**src/rtl/seg_mux_driver.sv**
```systemverilog
// Purpose : time-multiplexed N-digit seven-segment driver with dark guard interval
//           between digits and frame-boundary double buffering (tear-free updates).
// Latency : load-to-display 1 cycle up to one frame = N_DIGITS*(DEAD_CYCLES+REFRESH_DIV).
// Backpressure: none; load is always accepted, a newer load overwrites the pending word.
//
// Ports:
//   clk         sole clock, rising edge
//   rst         synchronous active-high reset
//   hex_in      display word, digit i = hex_in[4i+3:4i], digit 0 rightmost
//   blank_in    per-digit force-blank mask, captured with hex_in
//   load        1-cycle strobe capturing hex_in/blank_in into the pending buffer
//   seg         registered segments {a,b,c,d,e,f,g}, a = MSB
//   an          registered digit enables, an[i] selects digit i
//   frame_start 1-cycle pulse on the edge where the pending buffer commits
//
// Optional feature macro: SEG_LZB_EN (leading-zero blanking applied at commit).

module seg_mux_driver #(
    parameter int N_DIGITS       = 4,
    parameter int REFRESH_DIV    = 50000,
    parameter int DEAD_CYCLES    = 4,
    parameter int SEG_ACTIVE_LOW = 0,
    parameter int AN_ACTIVE_LOW  = 1
) (
    input  logic                    clk,
    input  logic                    rst,
    input  logic [4*N_DIGITS-1:0]   hex_in,
    input  logic [N_DIGITS-1:0]     blank_in,
    input  logic                    load,
    output logic [6:0]              seg,
    output logic [N_DIGITS-1:0]     an,
    output logic                    frame_start
);

    localparam int CNT_MAX = (REFRESH_DIV > DEAD_CYCLES) ? REFRESH_DIV : DEAD_CYCLES;
    localparam int CW      = (CNT_MAX > 1) ? $clog2(CNT_MAX) : 1;
    localparam int DW      = (N_DIGITS > 1) ? $clog2(N_DIGITS) : 1;

    localparam logic [CW-1:0]       DEAD_LAST  = CW'(DEAD_CYCLES - 1);
    localparam logic [CW-1:0]       LIT_LAST   = CW'(REFRESH_DIV - 1);
    localparam logic [DW-1:0]       LAST_DIGIT = DW'(N_DIGITS - 1);
    // "Off" patterns double as XOR masks that convert active-high forms to pin polarity.
    localparam logic [6:0]          SEG_OFF    = (SEG_ACTIVE_LOW != 0) ? 7'h7F : 7'h00;
    localparam logic [N_DIGITS-1:0] AN_OFF     = (AN_ACTIVE_LOW != 0) ? {N_DIGITS{1'b1}}
                                                                      : {N_DIGITS{1'b0}};

    typedef enum logic {DARK, LIT} state_t;

    state_t                 state;
    logic [CW-1:0]          cnt;
    logic [DW-1:0]          d;

    logic [4*N_DIGITS-1:0]  pend_val;
    logic [N_DIGITS-1:0]    pend_mask;
    logic                   pend_vld;
    logic [4*N_DIGITS-1:0]  act_val;
    logic [N_DIGITS-1:0]    act_mask;

    logic [3:0]             cur_val;
    logic                   cur_blank;
    logic [N_DIGITS-1:0]    cur_onehot;
    logic [6:0]             lit_seg;
    logic [N_DIGITS-1:0]    lit_an;
    logic [N_DIGITS-1:0]    lz_mask;
    logic [N_DIGITS-1:0]    commit_mask;

    function automatic logic [6:0] hex2seg(input logic [3:0] h);
        case (h)
            4'h0: hex2seg = 7'b1111110;
            4'h1: hex2seg = 7'b0110000;
            4'h2: hex2seg = 7'b1101101;
            4'h3: hex2seg = 7'b1111001;
            4'h4: hex2seg = 7'b0110011;
            4'h5: hex2seg = 7'b1011011;
            4'h6: hex2seg = 7'b1011111;
            4'h7: hex2seg = 7'b1110000;
            4'h8: hex2seg = 7'b1111111;
            4'h9: hex2seg = 7'b1111011;
            4'hA: hex2seg = 7'b1110111;
            4'hB: hex2seg = 7'b0011111;
            4'hC: hex2seg = 7'b1001110;
            4'hD: hex2seg = 7'b0111101;
            4'hE: hex2seg = 7'b1001111;
            default: hex2seg = 7'b1000111;
        endcase
    endfunction

    // Select the active digit by comparison rather than variable indexing so the
    // mux stays clean for non-power-of-two digit counts.
    always_comb begin
        cur_val    = 4'h0;
        cur_blank  = 1'b0;
        cur_onehot = '0;
        for (int i = 0; i < N_DIGITS; i++) begin
            if (d == DW'(i)) begin
                cur_val       = act_val[4*i +: 4];
                cur_blank     = act_mask[i];
                cur_onehot[i] = 1'b1;
            end
        end
        lit_seg = cur_blank ? SEG_OFF : (hex2seg(cur_val) ^ SEG_OFF);
        lit_an  = cur_blank ? AN_OFF  : (cur_onehot ^ AN_OFF);
    end

`ifdef SEG_LZB_EN
    // A digit is zero-blanked when it and every digit above it are zero.
    // Digit 0 is excluded so an all-zero word still shows one "0".
    logic zero_above;
    always_comb begin
        lz_mask    = '0;
        zero_above = 1'b1;
        for (int i = N_DIGITS - 1; i >= 1; i--) begin
            zero_above = zero_above & (pend_val[4*i +: 4] == 4'h0);
            lz_mask[i] = zero_above;
        end
    end
`else
    assign lz_mask = '0;
`endif

    assign commit_mask = pend_mask | lz_mask;

    always_ff @(posedge clk) begin
        if (rst) begin
            state       <= DARK;
            cnt         <= '0;
            d           <= '0;
            pend_val    <= '0;
            pend_mask   <= '0;
            pend_vld    <= 1'b0;
            act_val     <= '0;
            act_mask    <= '0;
            frame_start <= 1'b0;
            seg         <= SEG_OFF;
            an          <= AN_OFF;
        end else begin
            frame_start <= 1'b0;
            if (load) begin
                pend_val  <= hex_in;
                pend_mask <= blank_in;
                pend_vld  <= 1'b1;
            end
            case (state)
                DARK: begin
                    if (cnt == DEAD_LAST) begin
                        state <= LIT;
                        cnt   <= '0;
                        seg   <= lit_seg;
                        an    <= lit_an;
                    end else begin
                        cnt <= cnt + 1'b1;
                    end
                end
                LIT: begin
                    if (cnt == LIT_LAST) begin
                        state <= DARK;
                        cnt   <= '0;
                        seg   <= SEG_OFF;
                        an    <= AN_OFF;
                        if (d == LAST_DIGIT) begin
                            d <= '0;
                            // Commit uses pre-edge pending contents; a load on this
                            // same edge stays pending (valid) for the next frame.
                            if (pend_vld) begin
                                act_val     <= pend_val;
                                act_mask    <= commit_mask;
                                frame_start <= 1'b1;
                                if (!load) begin
                                    pend_vld <= 1'b0;
                                end
                            end
                        end else begin
                            d <= d + 1'b1;
                        end
                    end else begin
                        cnt <= cnt + 1'b1;
                    end
                end
                default: begin
                    state <= DARK;
                    cnt   <= '0;
                end
            endcase
        end
    end

endmodule

```
**config.mk**
```make
export PLATFORM = ihp-sg13g2
export DESIGN_NAME = seg_mux_driver
export DESIGN_NICKNAME = d
export VERILOG_FILES = /design/src/rtl/seg_mux_driver.sv
export SDC_FILE = /design/constraint.sdc
export NUM_CORES = 1
export LEC_CHECK = 0
export BUFFER_PORTS_ARGS = -buffer_cell sg13g2_buf_2
export CAP_MARGIN = 0
export CORE_ASPECT_RATIO = 0.75
export CORE_MARGIN = 24
export CORE_UTILIZATION = 55
export CTS_CLUSTER_DIAMETER = 60
export DETAILED_ROUTE_END_ITERATION = 10
export PLACE_DENSITY = 0.75
export SETUP_SLACK_MARGIN = 0.3
export SLEW_MARGIN = 25
export SYNTH_ARGS = -nofsm -noshare
export SYNTH_HDL_FRONTEND = slang
export SYNTH_SLANG_ARGS = --single-unit
```
**constraint.sdc**
```tcl
create_clock -name clk -period 1.4 [get_ports clk]
set_input_delay 0 -clock clk [delete_from_list [all_inputs] [get_ports clk]]
set_output_delay 0 -clock clk [all_outputs]
set_load 0.01 [all_outputs]
```
**ihp-sg13g2_excerpts/config.mk**
```make
# From ihp-sg13g2/config.mk (excerpt)
# The design's config.mk overrides what is set with ?=.
export DONT_USE_CELLS += \
sg13g2_lgcp_1 \
sg13g2_sighold \
sg13g2_slgcp_1 \
sg13g2_dfrbp_2
export MIN_ROUTING_LAYER    ?= Metal2
export MAX_ROUTING_LAYER    ?= Metal5
```
**ihp-sg13g2_excerpts/tech.lef**
```lef
# From ihp-sg13g2/lef/sg13g2_tech.lef (excerpt)
LAYER Metal2
  TYPE ROUTING ;
  DIRECTION VERTICAL ;
  PITCH 0.48 ;
  WIDTH 0.20 ;
END Metal2
LAYER Metal3
  TYPE ROUTING ;
  DIRECTION HORIZONTAL ;
  PITCH 0.42 ;
  WIDTH 0.20 ;
END Metal3
LAYER Metal4
  TYPE ROUTING ;
  DIRECTION VERTICAL ;
  PITCH 0.48 ;
  WIDTH 0.20 ;
END Metal4
LAYER Metal5
  TYPE ROUTING ;
  DIRECTION HORIZONTAL ;
  PITCH 0.42 ;
  WIDTH 0.20 ;
END Metal5
# From ihp-sg13g2/lef/sg13g2_stdcell.lef (excerpt)
SITE CoreSite
  CLASS CORE ;
  SIZE 0.48 BY 3.78 ;
END CoreSite
```
**ihp-sg13g2_excerpts/setRC.tcl**
```tcl
# From ihp-sg13g2/setRC.tcl (excerpt)
# kohm/um and pF/um, for estimates until the routed wires are extracted.
set_layer_rc -layer Metal2 -resistance 2.53519E-03 -capacitance 1.69121E-04
set_layer_rc -layer Metal3 -resistance 1.54329E-03 -capacitance 1.82832E-04
set_layer_rc -layer Metal4 -resistance 6.31424E-04 -capacitance 1.66454E-04
set_layer_rc -layer Metal5 -resistance 6.84051E-04 -capacitance 8.57431E-05
set_wire_rc -signal -resistance 2.07259E-03 -capacitance 1.73072E-04
set_wire_rc -clock -resistance 2.48603E-03 -capacitance 1.44812E-04
```
**ihp-sg13g2_excerpts/cells.lib**
```liberty
/* Excerpt of the cell library that the flow read, with its values unchanged. Cells: for some kinds
   of gate, the type with the most instances after synthesis (run 1). Some cells of the worst setup
   path after synthesis (run 1) are included. Some of that path's arcs have their delay table, in
   full. Everything else is left out. */
/* ihp-sg13g2/lib/sg13g2_stdcell_typ_1p20V_25C.lib */
library (sg13g2_stdcell_typ_1p20V_25C) {
  delay_model : table_lookup;
  capacitive_load_unit (1,pf);
  leakage_power_unit : "1pW";
  time_unit : "1ns";
  voltage_unit : "1V";
  nom_temperature : 25;
  nom_voltage : 1.2;
  operating_conditions (sg13g2_stdcell_typ_1p20V_25C) {
    process : 1;
    temperature : 25;
    voltage : 1.2;
  }
  lu_table_template (TIMING_DELAY_7x7ds1) {
    variable_1 : input_net_transition;
    variable_2 : total_output_net_capacitance;
  }
  cell (sg13g2_a21oi_1) {
    area : 9.072;
    cell_leakage_power : 114.477;
    pin (Y) {
      direction : "output";
      function : "!((A1*A2)+B1)";
    }
    pin (A1) {
      direction : "input";
      capacitance : 0.00301392;
      rise_capacitance : 0.00298592;
      fall_capacitance : 0.00304192;
    }
    pin (A2) {
      direction : "input";
      capacitance : 0.00304949;
      rise_capacitance : 0.00309582;
      fall_capacitance : 0.00300316;
    }
    pin (B1) {
      direction : "input";
      capacitance : 0.00287829;
      rise_capacitance : 0.0029488;
      fall_capacitance : 0.00280779;
    }
  }
  cell (sg13g2_and4_1) {
    area : 14.5152;
    pin (X) {
      direction : "output";
      function : "(A*B*C*D)";
      timing () {
        related_pin : "C";
        timing_sense : positive_unate;
        timing_type : combinational;
        cell_rise (TIMING_DELAY_7x7ds1) {
          index_1 ("0.0186, 0.0966, 0.174, 0.3294, 0.6408, 1.263, 2.5074");
          index_2 ("0.001, 0.0234, 0.039, 0.0648, 0.108, 0.18, 0.3");
          values ( \
            "0.135677, 0.218892, 0.264012, 0.336482, 0.456441, 0.65585, 0.988265", \
            "0.163985, 0.247489, 0.292928, 0.36531, 0.48539, 0.684994, 1.01794", \
            "0.185561, 0.270213, 0.315775, 0.388469, 0.508559, 0.708161, 1.04128", \
            "0.219531, 0.307341, 0.353256, 0.42628, 0.546785, 0.74646, 1.07889", \
            "0.270197, 0.363509, 0.410133, 0.483019, 0.603446, 0.803371, 1.13614", \
            "0.337828, 0.445484, 0.495133, 0.56716, 0.688023, 0.887675, 1.21953", \
            "0.431613, 0.562597, 0.6174, 0.694354, 0.817206, 1.01706, 1.35046" \
          );
        }
      }
    }
    pin (A) {
      direction : "input";
      capacitance : 0.00236977;
      rise_capacitance : 0.0023564;
      fall_capacitance : 0.00238314;
    }
    pin (B) {
      direction : "input";
      capacitance : 0.00249579;
      rise_capacitance : 0.00253026;
      fall_capacitance : 0.00246131;
    }
    pin (C) {
      direction : "input";
      capacitance : 0.00249119;
      rise_capacitance : 0.00253497;
      fall_capacitance : 0.00244741;
    }
    pin (D) {
      direction : "input";
      capacitance : 0.00249915;
      rise_capacitance : 0.00255237;
      fall_capacitance : 0.00244592;
    }
  }
  cell (sg13g2_buf_8) {
    area : 23.5872;
    pin (X) {
      direction : "output";
      function : "A";
      timing () {
        related_pin : "A";
        timing_sense : positive_unate;
        timing_type : combinational;
        cell_rise (TIMING_DELAY_7x7ds1) {
          index_1 ("0.0186, 0.0966, 0.174, 0.3294, 0.6408, 1.263, 2.5074");
          index_2 ("0.001, 0.1872, 0.312, 0.5184, 0.864, 1.44, 2.4");
          values ( \
            "0.0558704, 0.128711, 0.172578, 0.244419, 0.365035, 0.565099, 0.898737", \
            "0.0936785, 0.167695, 0.211413, 0.283443, 0.403843, 0.604508, 0.938082", \
            "0.118276, 0.194256, 0.23788, 0.309986, 0.430223, 0.630608, 0.964049", \
            "0.153844, 0.234287, 0.277558, 0.348997, 0.468887, 0.668695, 1.00243", \
            "0.202884, 0.292883, 0.335451, 0.406911, 0.526009, 0.725633, 1.05896", \
            "0.269509, 0.377137, 0.419155, 0.489546, 0.608051, 0.806617, 1.13888", \
            "0.359444, 0.487487, 0.536873, 0.606497, 0.725066, 0.923544, 1.25452" \
          );
        }
      }
    }
    pin (A) {
      direction : "input";
      capacitance : 0.00856578;
      rise_capacitance : 0.00870885;
      fall_capacitance : 0.00842272;
    }
  }
  cell (sg13g2_dfrbpq_1) {
    area : 48.9888;
    cell_leakage_power : 510.516;
    pin (Q) {
      direction : "output";
      function : "IQ";
    }
    pin (CLK) {
      direction : "input";
      capacitance : 0.00276968;
      rise_capacitance : 0.00296935;
      fall_capacitance : 0.00253673;
    }
    pin (D) {
      direction : "input";
      capacitance : 0.00141962;
      rise_capacitance : 0.00140953;
      fall_capacitance : 0.00142972;
    }
    pin (RESET_B) {
      direction : "input";
      capacitance : 0.00508666;
      rise_capacitance : 0.00509659;
      fall_capacitance : 0.00507838;
    }
    ff (IQ,IQN) {
      clear : "RESET_B'";
      clocked_on : "CLK";
      next_state : "D";
    }
  }
  cell (sg13g2_nand2_1) {
    area : 7.2576;
    cell_leakage_power : 81.2456;
    pin (Y) {
      direction : "output";
      function : "!(A*B)";
    }
    pin (A) {
      direction : "input";
      capacitance : 0.00288593;
      rise_capacitance : 0.00292764;
      fall_capacitance : 0.00284422;
    }
    pin (B) {
      direction : "input";
      capacitance : 0.00297812;
      rise_capacitance : 0.00309603;
      fall_capacitance : 0.0028602;
    }
  }
  cell (sg13g2_nand3_1) {
    area : 9.072;
    pin (Y) {
      direction : "output";
      function : "!(A*B*C)";
      timing () {
        related_pin : "C";
        timing_sense : negative_unate;
        timing_type : combinational;
        cell_fall (TIMING_DELAY_7x7ds1) {
          index_1 ("0.0186, 0.0966, 0.174, 0.3294, 0.6408, 1.263, 2.5074");
          index_2 ("0.001, 0.0234, 0.039, 0.0648, 0.108, 0.18, 0.3");
          values ( \
            "0.0571511, 0.192513, 0.285443, 0.439264, 0.696317, 1.12471, 1.839", \
            "0.0828929, 0.223763, 0.317191, 0.471129, 0.728545, 1.15743, 1.87152", \
            "0.099889, 0.250183, 0.344842, 0.499122, 0.756678, 1.18554, 1.8998", \
            "0.123249, 0.295429, 0.395541, 0.55316, 0.811579, 1.24064, 1.95658", \
            "0.153729, 0.37037, 0.482429, 0.65214, 0.919915, 1.35218, 2.06685", \
            "0.191117, 0.4857, 0.621321, 0.817591, 1.11162, 1.56554, 2.29138", \
            "0.248953, 0.650458, 0.832689, 1.07665, 1.42319, 1.93123, 2.70611" \
          );
        }
      }
    }
    pin (A) {
      direction : "input";
      capacitance : 0.00287977;
      rise_capacitance : 0.00291574;
      fall_capacitance : 0.0028438;
    }
    pin (B) {
      direction : "input";
      capacitance : 0.00300949;
      rise_capacitance : 0.00311491;
      fall_capacitance : 0.00290407;
    }
    pin (C) {
      direction : "input";
      capacitance : 0.00297917;
      rise_capacitance : 0.00310025;
      fall_capacitance : 0.00285809;
    }
  }
}
```
**After elaboration in Yosys (flattened, before gate mapping)**

Memories as Yosys holds them, arrays and structs flattened.
Index checks and enable logic that the tools add are counted.

- Order comparisons: 0
- Divide/modulo/power cells: 0
- Muxes and demuxes: 34
- Multiply operators: 0
- Shift operators: 0
- Reductions and logical operators: 5
- Equality and inequality tests: 7
- Bitwise operators: 4
- Add/sub/neg operators: 2

Operator list:

| operator | number |
|---|---|
| 16-bit 2-to-1 mux | 2 |
| 16-bit one-hot mux with 2 select lines | 1 |
| 4-bit 2-to-1 mux | 7 |
| 7-bit 2-to-1 mux | 3 |
| 1-bit 2-to-1 mux | 17 |
| 16-bit by 1-bit adder with 16-bit output, second input constant | 1 |
| 16-bit == test, second input constant | 1 |
| 16-bit by 2-bit == test with 1-bit output, second input constant | 1 |
| 7-bit one-hot mux with 2 select lines | 1 |
| 4-bit one-hot mux with 2 select lines | 1 |
| 2-bit == test, second input constant | 2 |
| 4-bit NOT | 1 |
| 2-bit AND reduction | 2 |
| 4-bit AND reduction | 1 |
| 4-bit OR reduction | 1 |
| 1-bit NOT | 3 |
| 2-bit by 1-bit adder with 2-bit output, second input constant | 1 |
| 2-bit by 1-bit == test with 1-bit output, second input constant | 1 |
| 2-bit logical NOT | 1 |
| 2-bit 2-to-1 mux | 1 |
| 2-bit by 1-bit != test with 1-bit output, second input constant | 1 |
| 2-bit != test, second input constant | 1 |
| 1-bit one-hot mux with 2 select lines | 1 |

- Word-level logic and storage cells: 64
- Input port bits: 23
- Latch bits: 0
- ROM bits: 112
- Register bits after elaboration: 72
- Memories: 1
- Memory bits (writable): 0

Memory list:

| name | depth | bits a word | read ports | clocked after memory_dff | write ports | RTL line | source |
|---|---|---|---|---|---|---|---|
| (name not given) | 16 | 7 | 1 | 0 | 0 | 68 | `case (h)` |

**Logic depth before layout (Yosys ltp)**

Gate-level depths: netlist (run 1).
An unclocked memory read counts as a cell.

- Depth after elaboration: 9
- Mapped depth: 8
- Depth with buffers taken out: 5

**Worst setup path after synthesis (run 1)**

Ideal clock, no wire load.

- Path type: flip-flop to flip-flop
- Start point: reg cnt[2]
- End point: reg act_mask[3]
- Path slack: 0.126 ns
- Arrival: 1.148 ns
- Cell stages (with the launch flop): 9
- Period minus slack after synthesis: 1.274 ns
- Setup time: 0.126 ns
- Cells stage by stage: dfrbpq_1 > and4_1 > buf_8 > and4_1 > buf_8 > and4_2 > buf_8 > nand3_1 > a21oi_1

- Word-level cells in the longest chain between the ends: 2

RTL lines:

| what | RTL line | source |
|---|---|---|
| start: declaration | 50 | `logic [CW-1:0] cnt;` |
| start signal: assignment | 151 | `cnt <= cnt + 1'b1;` |
| start signal: assignment | 176 | `cnt <= cnt + 1'b1;` |
| 16-bit == test | 155 | `if (cnt == LIT_LAST) begin` |
| 4-bit AND reduction (no line) | n/a |  |
| end signal: assignment | 166 | `act_mask <= commit_mask;` |
| end: declaration | 57 | `logic [N_DIGITS-1:0] act_mask;` |

No other way between the ends.
A chain may end at the register's enable or synchronous reset.

**Worst setup path in the final report (run 1)**

- Start point: reg cnt[2]
- End point: reg act_val[8]

- Word-level cells in the longest chain between the ends: 2

RTL lines:

| what | RTL line | source |
|---|---|---|
| 16-bit == test | 155 |  |
| 4-bit AND reduction (no line) | n/a |  |
| end signal: assignment | 165 | `act_val <= pend_val;` |
| end: declaration | 56 | `logic [4*N_DIGITS-1:0] act_val;` |

No other way between the ends.

**Cells and area after synthesis (run 1), for the excerpt's cell types**

Instances and area:

| cell type | number | total area (µm²) |
|---|---|---|
| dfrbpq_1 | 72 | 3,527.2 |
| a21oi_1 | 52 | 471.7 |
| nand2_1 | 37 | 268.5 |
| nand3_1 | 33 | 299.4 |
| buf_8 | 5 | 117.9 |
| and4_1 | 4 | 58.1 |
| other types (26) | 184 | 1,919.6 |
| total | 387 | 6,662.4 |

**Slew, load and delay along the worst setup path after synthesis (run 1)**

Ideal clock, no wire load.

- Path type: flip-flop to flip-flop
- Launch clock arrival: 0.0000 ns

Arcs:

| cell type | timing arc | edges | slew at the input (ns) | fanout | output load (pF) | arc delay (ns) | arrival at the output (ns) |
|---|---|---|---|---|---|---|---|
| dfrbpq_1 | CLK -> Q | rise -> rise | 0.0000 | 4 | 0.0141 | 0.1855 | 0.1855 |
| and4_1 | C -> X | rise -> rise | 0.0675 | 1 | 0.0087 | 0.1821 | 0.3676 |
| buf_8 | A -> X | rise -> rise | 0.0609 | 7 | 0.0225 | 0.0848 | 0.4524 |
| and4_1 | D -> X | rise -> rise | 0.0266 | 1 | 0.0087 | 0.1711 | 0.6235 |
| buf_8 | A -> X | rise -> rise | 0.0610 | 6 | 0.0173 | 0.0829 | 0.7064 |
| and4_2 | C -> X | rise -> rise | 0.0242 | 2 | 0.0174 | 0.2016 | 0.9080 |
| buf_8 | A -> X | rise -> rise | 0.0702 | 10 | 0.0310 | 0.0927 | 1.0007 |
| nand3_1 | C -> Y | rise -> fall | 0.0311 | 1 | 0.0030 | 0.0735 | 1.0742 |
| a21oi_1 | A2 -> Y | fall -> rise | 0.0635 | 1 | 0.0014 | 0.0736 | 1.1478 |

- Arrival: 1.1478 ns
- Data required time: 1.2738 ns
- Path slack: 0.1260 ns

==> results of run 1 <==
[worst max-delay path, stage by stage, from the launching register on]
cell and delay (ps):
dfrbpq_2 190, and4_1 180, and4_2 210, buf_1 80
nand4_1 90, buf_4 130, buf_8 90, o21ai_1 120
a21oi_1 110
[how the worst max path moves through the flow]
stage | from | end | slack (ps)
3_3_place_gp | d[0] | seg[6] | 70
3_5_place_dp | d[0] | seg[6] | 50
5_1_grt | cnt[2] | act_val[8] | -7
6_report | cnt[2] | act_val[8] | 80
2_1_floorplan | cnt[0] | act_val[3] | 180
4_1_cts | cnt[1] | act_val[7] | 120
[area by class of cell]
type | instances | share of cell area [%]
Clock inverter | 8 | 0.490
Timing Repair Buffer | 132 | 16.5
Clock buffer | 24 | 4.99
Sequential cell | 72 | 39.9
Inverter | 5 | 0.306
Tie cell | 72 | 5.88
Multi-Input combinational cell | 277 | 31.9
[where the power goes]
group / total, uW / switching, uW / internal (uW)
combinational: 235 / 121 / 113
sequential: 2850 / 17.2 / 2830
clock: 1520 / 582 / 933
total: 4600 / 720 / 3880
[routing by layer]
metal / wire length, um / global-route usage [%] / vias up / share of wire (%)
Metal2: 6380 / 15.9 / 1483 / 52
Metal5: 0 / 0 / - / 0
Metal1: - / - / 1726 / -
Metal3: 5530 / 11.5 / 60 / 45
Metal4: 279 / 0.0367 / 0 / 2.3
[cell usage in the layout (no fill, tap or decap), types with 4 or more instances in the layout]
cell	instances
nor2_2	5
nor2_1	16
dfrbpq_2	8
buf_2	46
a21oi_2	4
nand4_1	12
a21oi_1	48
dfrbpq_1	64
o21ai_1	28
xor2_1	10
mux4_1	4
nor4_2	4
dlygate4sd3_1	28
a21o_1	4
nand2b_1	24
inv_1	13
buf_8	26
xnor2_1	7
buf_1	54
nor3_1	6
tiehi	72
nand3_1	33
nand2_1	36
nor2b_1	6
and2_1	9
[per-stage QoR]
stage	instance area [um2]	worst slack, ps	setup TNS (ps)
after floorplan	7260	177	0
after global placement	7550	73.1	0
after detailed placement	7550	54.1	0
after CTS	8770	117	0
after global routing	8880	-6.62	-6.62
final	8880	76.5	0
[flip-flops by register name (all words and copies together) (netlist names)]
signal	cells
pend_mask	4
act_mask	4
d	2
an	4
cnt	16
frame_start	1
pend_vld	1
pend_val	16
seg	7
act_val	16
state	1
[cell families (layout without fill, tap and decap cells)]
logic type             count (synthesis)  after routing
multiplexers                           5              5
XOR/XNOR                              17             17
AO/OA/AOI/OAI                         86             86
buffers and inverters                 37            169
AND/OR/NAND/NOR                      169            169
other                                  1             72
flip-flops                            72             72
[what timing repair did]
action                                  in CTS  in global routing
setup buffers                               17                  5
endpoints found under the setup margin      46                 47
hold buffers                                28                  0
pin swaps                                   44                 31
gates resized for setup                     28                 14
endpoints found under the hold margin       25                  0
cloned                                       0                  0
==> metrics.md, run 1 <==
| Metric | Value |
|---|---|
| Clock insertion delay at the later pin of the skew report | 330 ps |
| DRC | 0 |
| RePlAce Congestion | 0.492 |
| Initial antenna violation count | 0 |
| Hold Path Stages | 3 |
| Worst r2r dst | act_val[8] |
| Hold path startpoint | rst |
| Share of cells above drive strength 1 | 17.5% |
| Io pins | 35 |
| Yosys warning count | 1 |
| HP Class | input pin to flop |
| Synth cell count leaders | dfrbpq_1, a21oi_1, nand2_1 |
| Final count of hold timing violations | 0 |
| Fillers | 481 |
| Tcrit/Tclk final | 94.5% |
| Compound-Gate Fraction of Synth Area | 12.0% |
| Share of the synthesized area in the top cell type | 52.9% |
| DR pass1 iterations | 4 |
| Via density | 5.54 |
| Vias in the first global route | 3,370 |
| Total gr overflow | 0 |
| Synth Flop Type | dfrbpq_1 |
| Clock-pin slew on the worst setup and hold paths | 30 ps |
| Slew margin rel. | 91.7% |
| CTS tree | built |
| Global-route wire length before repair | 19,600 um |
| Cell variety after synth | 32 |
| Well Taps | 0 |
| R2r worst-path depth | 8 |
| Synth area leader | dfrbpq_1 |
| Initial core utilization | 58.0% |
| Failing checks | max-fanout violations |
| Finished Layout Cells | 590 |
| Register area | 0.00354 mm2 |
| Outcome | complete, but fails checks |
| Post-synthesis simple-gate area fraction | 22.9% |
| Power Dens Cells | 517 mW/mm2 |
| Clk root buf | buf_4 |
| Syn_area_per_cell | 17.2 um2 |
| Rows | 24 |
| Die height | 143 um |
| Worst Path Max Fanout | 6 |
| Clock H-tree levels | 4 |
| Die ar. | 0.0251 mm2 |
| Static Leak | 0.225 uW |
| Final #Nets | 600 |
| Crit path arrival time | 1530 ps |
| R2R Setup Slk | 80 ps |
| Final ANT Viol Nets | 0 |
| Peak supply drop | 0.0112 V |
| Num CTS Buffers | 17 |
| Number of setup violations in the final report | 0 |
| Hold worst-path end | seg[2] |
| Via total after detailed routing | 3,269 |
| Fmax | 756 MHz |
| All-Layer GR Usage | 6.70% |
| Top post-synthesis cells by area | dfrbpq_1, a21oi_1, nand3_1, nand2_1, o21ai_1 |
| Placed cells | 508 |
| Pins over their fanout limit | 1 |
| Synthesized area | 0.00666 mm2 |
| Max Cap Viol | 0 |
| Mux contribution to synthesized area | 2.56% |
| Crit end category | flop |
| Area of the multi-input gates | 0.00284 mm2 |
| Buffers on Ports | 34 |
| Layout Utilization | 77.2% |
| Layout Skew | 5.40 ps |
| Initial drt markers | 175 |
| Maximum buffer depth of the clock tree | 2 |
| Fin crit period | 1320 ps |
| Die W | 175 um |
| Xor/xnor cell area share of the yosys netlist | 3.70% |
| Total power | 4600 uW |
| Clk sink count | 72 |
| Routed WL | 12,200 um |
| P&R area growth vs syn | 33.3% |
| DP Wirelength | 8450 um |
| Least-Margin Pin Slew | 209 ps |
| Yosys reg bits | 72 |
| Largest net degree at the start of global routing | 17 |
| CP Data Required Time | 1600 ps |
| Drt wl/cell | 20.7 um |
| Core ar. | 0.0115 mm2 |
| Startpoint Class | flop |
| Ant. Diodes | 0 |
| Largest family of logic cells by synthesized area | simple AND/OR/NAND/NOR gates |
| Syn Inst Count | 387 |
| Max-slew violations | 0 |
| Count leader, synth | dfrbpq_1 |
| Hold Slack | 187 ps |
| Reg-to-reg critical path startpoint | cnt[2] |
| RSZ-0062 raised after global routing | true |
| Sequential share of the synthesized area | 52.9% |
| Critical path class | flop to flop |
No activity file was read; power rests on OpenSTA's default activity.
==> run 2, diff against run 1 <==
--- a/config.mk
+++ b/config.mk
@@ -5,14 +5,14 @@
 export SDC_FILE = /design/constraint.sdc
 export NUM_CORES = 1
 export LEC_CHECK = 0
-export BUFFER_PORTS_ARGS = -buffer_cell sg13g2_buf_2
 export CAP_MARGIN = 0
 export CORE_ASPECT_RATIO = 0.75
 export CORE_MARGIN = 24
 export CORE_UTILIZATION = 55
 export CTS_CLUSTER_DIAMETER = 60
 export DETAILED_ROUTE_END_ITERATION = 10
-export PLACE_DENSITY = 0.75
+export DONT_BUFFER_PORTS = 1
+export PLACE_DENSITY = 0.71
 export SETUP_SLACK_MARGIN = 0.3
 export SLEW_MARGIN = 25
 export SYNTH_ARGS = -nofsm -noshare
==> run 2 against run 1 <==
The run ends with negative hold slack, max-fanout violations unresolved. Setup slack better by 49 ps. Combinational power is 29% lower. Utilization is 3.7 points lower. Clock skew hardly changed. Critical endpoint is now act_val[10]. Global-route usage is 0.091 points higher. Worst hold slack worse by 460 ps. Critical path depth is 2 lower. Clock power is 5% lower. Sequential power hardly changed.
==> metrics.md, run 2 (same netlist as run 1, synthesis figures left out) <==
| Metric | Value |
|---|---|
| Core ar. | 0.0115 mm2 (unchanged) |
| Leading cell type in the layout, fill and taps excluded | tiehi (unchanged) |
| DRC | 0 (unchanged) |
| Worst r2r dst | act_val[10] (was act_val[8]) |
| Buffers on Ports | 0 (was 34) |
| Crit end category | flop (unchanged) |
| Clock-pin slew on the worst setup and hold paths | 30 ps (about the same) |
| Max-slew violations | 0 (unchanged) |
| Critical path class | flop to flop (unchanged) |
| Outcome | complete, but fails checks (unchanged) |
| Hold_buf cts | 24 (was 28) |
| All-Layer GR Usage | 6.79% (was 6.70%) |
| Pins over their fanout limit | 1 (unchanged) |
| Failing checks | negative hold slack, max-fanout violations (was max-fanout violations) |
| Fillers | 505 (was 481) |
| HP Class | input pin to flop (unchanged) |
| Crit path arrival time | 1480 ps (was 1530 ps) |
| Fin crit period | 1270 ps (was 1320 ps) |
| Final #Nets | 548 (was 600) |
| Number of setup violations in the final report | 0 (unchanged) |
| Clock H-tree levels | 4 (unchanged) |
| Vias in the first global route | 3,157 (was 3,370) |
| Routed WL | 12,200 um (about the same) |
| Hold Path Stages | 1 (was 3) |
| Peak supply drop | 0.00733 V (was 0.0112 V) |
| Commonest cells after routing, fill and taps aside | tiehi, dfrbpq_1, a21oi_1, nand2_1, nand3_1 (was tiehi, dfrbpq_1, buf_1, a21oi_1, buf_2) |
| Layout Skew | 4.99 ps (was 5.40 ps) |
| Hold Slack | -275 ps (was 187 ps) |
| Tcrit/Tclk final | 91.1% (was 94.5%) |
| Share of cells above drive strength 1 | 13.2% (was 17.5%) |
| Layout Utilization | 73.6% (was 77.2%) |
| Power Dens Cells | 527 mW/mm2 (was 517 mW/mm2) |
| Kind of cell adding the most delay to the critical path | simple AND/OR/NAND/NOR gates (unchanged) |
| RSZ-0062 raised after global routing | true (unchanged) |
| Via density | 5.68 (was 5.54) |
| Hold path startpoint | rst (unchanged) |
| R2r worst-path depth | 6 (was 8) |
| DP Wirelength | 8080 um (was 8450 um) |
| Ant. Diodes | 0 (unchanged) |
| R2R Setup Slk | 130 ps (was 80 ps) |
| Final ANT Viol Nets | 0 (unchanged) |
| Fmax | 784 MHz (was 756 MHz) |
| Die ar. | 0.0251 mm2 (unchanged) |
| Buf+Inv Stages, Crit Path | 1 (was 3) |
| Startpoint Class | flop (unchanged) |
| Worst Path Max Fanout | 8 (was 6) |
| Largest net degree at the start of global routing | 62 (was 17) |
| Initial drt markers | 214 (was 175) |
| Die height | 143 um (unchanged) |
| Reg-to-reg critical path startpoint | cnt[0] (was cnt[2]) |
| Clk sink count | 72 (unchanged) |
| Maximum buffer depth of the clock tree | 2 (unchanged) |
| CTS tree | built (unchanged) |
| DR pass1 iterations | 4 (unchanged) |
| Final count of hold timing violations | 38 (was 0) |
| Io pins | 35 (unchanged) |
| Initial antenna violation count | 0 (unchanged) |
| Clk root buf | buf_4 (unchanged) |
| Setup_tns | 0 ps (unchanged) |
| Initial core utilization | 58.0% (unchanged) |
| Die W | 175 um (unchanged) |
| Biggest regs | act_val x16, cnt x16, pend_val x16 (unchanged) |
| Least-Margin Pin Slew | 190 ps (was 209 ps) |
| Slew margin rel. | 92.4% (was 91.7%) |
| Drt wl/cell | 23.0 um (was 20.7 um) |
| Static Leak | 0.247 uW (was 0.225 uW) |
| Total gr overflow | 0 (unchanged) |
| Well Taps | 0 (unchanged) |
| Num CTS Buffers | 17 (unchanged) |
| Clock insertion delay at the later pin of the skew report | 330 ps (about the same) |
| Global-route wire length before repair | 19,700 um (was 19,600 um) |
| Via total after detailed routing | 3,016 (was 3,269) |
| P&R area growth vs syn | 27.0% (was 33.3%) |
| CP Data Required Time | 1610 ps (was 1600 ps) |
| Max Cap Viol | 0 (unchanged) |
| Most common cell on crit path | and4_2 |
| RePlAce Congestion | 0.488 (was 0.492) |
| Largest stage delay, worst path | 230 ps (was 210 ps) |
| Rows | 24 (unchanged) |
| Crit path max-delay cell type | and4_2 (unchanged) |
| Worst-path cell chain | and4_1 > and4_2 > and4_2 > buf_8 > nand3_1 > a21oi_2 (was and4_1 > and4_2 > buf_1 > nand4_1 > buf_4 > buf_8 > o21ai_1 > a21oi_1) |
| Hold worst-path end | cnt[11] (was seg[2]) |
==> run 2: stage by stage <==
stage          cell area, um2  instances  total power [uW]  setup WS, ps
6_report                 8460        531              4460           125
2_1_floorplan            7260        458              2980           177
3_5_place_dp             7090        455              2990          57.7
3_3_place_gp             7090        455              2980          66.8
4_1_cts                  8300        526              4470           152
5_1_grt                  8460        531              4600          54.1
==> run 2: final cells by class <==
cell class | instances | area, um2 | area share [%]
Sequential cell | 72 | 3540 | 41.9
Multi-Input combinational cell | 277 | 2830 | 33.4
Timing Repair Buffer | 80 | 1100 | 13.1
Tie cell | 72 | 523 | 6.18
Clock buffer | 17 | 392 | 4.63
Clock inverter | 8 | 43.5 | 0.515
Inverter | 5 | 27.2 | 0.322
==> run 2: per-layer routing <==
metal	routed length, um	part of all wire (%)	up-vias	GRT usage, %
Metal2	6760	55	1321	17.7
Metal5	0	0	-	0
Metal4	340	2.8	0	0
Metal1	-	-	1625	-
Metal3	5110	42	70	10.4
==> run 2: report_power, final <==
group          switching [uW]  total, uW  internal, uW
combinational            81.2        166          85.0
clock                     565       1440           877
sequential               23.9       2850          2830
==> run 2: how the worst max path moves through the flow <==
| stage | start | endpoint | slack, ps | depth (start not counted) |
|---|---|---|---|---|
| after CTS | cnt[3] | act_val[10] | 150 | 6 |
| after floorplan | cnt[0] | act_val[3] | 180 | 8 |
| after detailed placement | d[0] | act_val[10] | 60 | 6 |
| final | cnt[0] | act_val[10] | 130 | 6 |
| after global placement | d[0] | seg[6] | 70 | 5 |
| after global routing | cnt[3] | act_val[10] | 50 | 7 |
==> run 2: worst reg2reg max path, stage delays in order (launching register included) <==
cell and delay, ps:
dfrbpq_2 190, and4_1 200, and4_2 220, and4_2 230, buf_8 110, nand3_1 110, a21oi_2 90
==> run 2: timing repair <==
action	in CTS	in global routing
resized for setup	39	16
endpoints found under the hold margin	69	38
setup buffers	22	5
endpoints found under the setup margin	42	47
pin swaps	44	22
==> run 3, diff against run 2 <==
==> constraint.sdc (replaced) <==
create_clock -name clk -period 1.4 [get_ports clk]
set_input_delay 0 -clock clk [delete_from_list [all_inputs] [get_ports clk]]
set_output_delay 0 -clock clk [all_outputs]
set_load 0.05 [all_outputs]
==> run 3 against run 2 <==
The flow still finishes with violations (negative hold slack, max-fanout violations). First-iteration DRC count rose by 1.9%. Via count rose by 0.20%. Wire length rose by 0.16%. Critical path depth did not move. Critical endpoint unchanged. Highest routed layer unchanged.
==> metrics.md, run 3 (same netlist as run 1, synthesis figures left out) <==
| Metric | Value |
|---|---|
| Logic gate share of total power | 3.7% (about the same) |
| Clk root buf | buf_4 (unchanged) |
| Crit end category | flop (unchanged) |
| Commonest cells after routing, fill and taps aside | tiehi, dfrbpq_1, a21oi_1, nand2_1, nand3_1 (unchanged) |
| Crit path max-delay cell type | and4_2 (unchanged) |
| Die W | 175 um (unchanged) |
| Placed cells | 455 (unchanged) |
| Max Cap Viol | 0 (unchanged) |
| HP Class | input pin to flop (unchanged) |
| Number of setup violations in the final report | 0 (unchanged) |
| Share of cells above drive strength 1 | 13.2% (unchanged) |
| Total gr overflow | 0 (unchanged) |
| Num CTS Buffers | 17 (unchanged) |
| RSZ-0062 raised after global routing | true (unchanged) |
| Hold Slack | -275 ps (about the same) |
| Largest net degree at the start of global routing | 62 (unchanged) |
| Final count of hold timing violations | 38 (unchanged) |
| Peak supply drop | 0.00731 V (was 0.00733 V) |
| Clock-pin slew on the worst setup and hold paths | 30 ps (about the same) |
| Largest stage delay, worst path | 230 ps (about the same) |
| Worst Path Max Fanout | 8 (unchanged) |
| Failing checks | negative hold slack, max-fanout violations (unchanged) |
| Post-route cell area | 0.00846 mm2 (unchanged) |
| Sw Share | 15.3% (was 15.0%) |
| Drt wl/cell | 23.0 um (about the same) |
| Via density | 5.69 (was 5.68) |
| Final ANT Viol Nets | 0 (unchanged) |
| Reg power frac | 64.1% (was 64.0%) |
| Die height | 143 um (unchanged) |
| CP Data Required Time | 1610 ps (about the same) |
| Kind of cell adding the most delay to the critical path | simple AND/OR/NAND/NOR gates (unchanged) |
| Total power | 4480 uW (was 4460 uW) |
| All-Layer GR Usage | 6.79% (unchanged) |
| RePlAce Congestion | 0.488 (unchanged) |
| CTS tree | built (unchanged) |
| Outcome | complete, but fails checks (unchanged) |
| Buf+Inv Stages, Crit Path | 1 (unchanged) |
| Well Taps | 0 (unchanged) |
| Setup_tns | 0 ps (unchanged) |
| Worst-path cell chain | and4_1 > and4_2 > and4_2 > buf_8 > nand3_1 > a21oi_2 (unchanged) |
| Clock power frac | 32.2% (was 32.3%) |
| Tcrit/Tclk final | 91.1% (about the same) |
| Power Dens Cells | 529 mW/mm2 (was 527 mW/mm2) |
| Startpoint Class | flop (unchanged) |
| Fmax | 784 MHz (about the same) |
| Max-slew violations | 0 (unchanged) |
| Final #Nets | 548 (unchanged) |
| Biggest regs | act_val x16, cnt x16, pend_val x16 (unchanged) |
| DP Wirelength | 8080 um (unchanged) |
| Critical path class | flop to flop (unchanged) |
| Initial core utilization | 58.0% (unchanged) |
| Clk sink count | 72 (unchanged) |
| Ant. Diodes | 0 (unchanged) |
| Fin crit period | 1280 ps (was 1270 ps) |
| Initial antenna violation count | 0 (unchanged) |
| Clock insertion delay at the later pin of the skew report | 330 ps (about the same) |
| Io pins | 35 (unchanged) |
| Crit path arrival time | 1480 ps (about the same) |
| Vias in the first global route | 3,157 (unchanged) |
| Global-route wire length before repair | 19,700 um (unchanged) |
| Buffers on Ports | 0 (unchanged) |
| Finished Layout Cells | 531 (unchanged) |
| DR pass1 iterations | 4 (unchanged) |
| Hold_buf cts | 24 (unchanged) |
| Static Leak | 0.247 uW (unchanged) |
| Layout Skew | 4.95 ps (was 4.99 ps) |
| Cell Area, Placed | 0.00709 mm2 (unchanged) |
| Least-Margin Pin Slew | 254 ps (was 190 ps) |
| Int Pwr | 3790 uW (about the same) |
| Initial drt markers | 218 (was 214) |
| Leading cell type in the layout, fill and taps excluded | tiehi (unchanged) |
| Rows | 24 (unchanged) |
| Clock H-tree levels | 4 (unchanged) |
| Die ar. | 0.0251 mm2 (unchanged) |
| Most common cell on crit path | and4_2 (unchanged) |
| Slew margin rel. | 89.9% (was 92.4%) |
| DRC | 0 (unchanged) |
| Core ar. | 0.0115 mm2 (unchanged) |
| Maximum buffer depth of the clock tree | 2 (unchanged) |
| Net Sw Power | 686 uW (was 670 uW) |
| Pins over their fanout limit | 1 (unchanged) |
| Routed WL | 12,200 um (about the same) |
| P&R area growth vs syn | 27.0% (unchanged) |
| Via total after detailed routing | 3,022 (was 3,016) |
==> run 3: cell counts in the layout (fill, tap and decap cells not counted) <==
No cell type changed its count.
==> run 3: final cells by class <==
class | count | area [um2]
Sequential cell | 72 | 3540
Fill cell | 505 | 3040
Multi-Input combinational cell | 277 | 2830
Timing Repair Buffer | 80 | 1100
Tie cell | 72 | 523
Clock buffer | 17 | 392
Clock inverter | 8 | 43.5
Inverter | 5 | 27.2
==> run 3: per-layer routing <==
| layer | vias up | GRT usage, % | wire length, um |
|---|---|---|---|
| Metal2 | 1332 | 17.7 | 6770 |
| Metal5 | - | 0 | 0 |
| Metal4 | 0 | 0 | 322 |
| Metal1 | 1625 | - | - |
| Metal3 | 65 | 10.4 | 5130 |
==> run 3: per-stage QoR <==
step	util, %	setup WS, ps
3_3_place_gp	61.6	66.8
6_report	73.6	125
5_1_grt	73.6	54.1
2_1_floorplan	-	177
4_1_cts	72.2	152
3_5_place_dp	61.6	57.7
==> run 3: final timing paths <==
check,from,end,slack (ps),depth (start not counted)
worst min register to register,pend_val[3],act_val[3],300,2
worst max-delay path,cnt[0],act_val[10],120,6
worst min-delay path,rst,cnt[11],-270,1
worst max register to register,cnt[0],act_val[10],120,6
==> run 3: what timing repair did <==
item / 4_1_cts / 5_1_grt
pin swaps: 45 / 24
setup buffers: 22 / 5
setup endpoints to repair: 42 / 47
resized for setup: 39 / 16
hold endpoints to repair: 69 / 38
==> run 3: power by group through the flow <==
| stage | clock network, uW | registers, uW | logic [uW] |
|---|---|---|---|
| global placement | 0 | 2900 | 102 |
| CTS | 1460 | 2870 | 156 |
| finish | 1440 | 2870 | 167 |
| floorplan | 0 | 2890 | 112 |
| global route | 1560 | 2870 | 186 |
| detailed placement | 0 | 2900 | 104 |
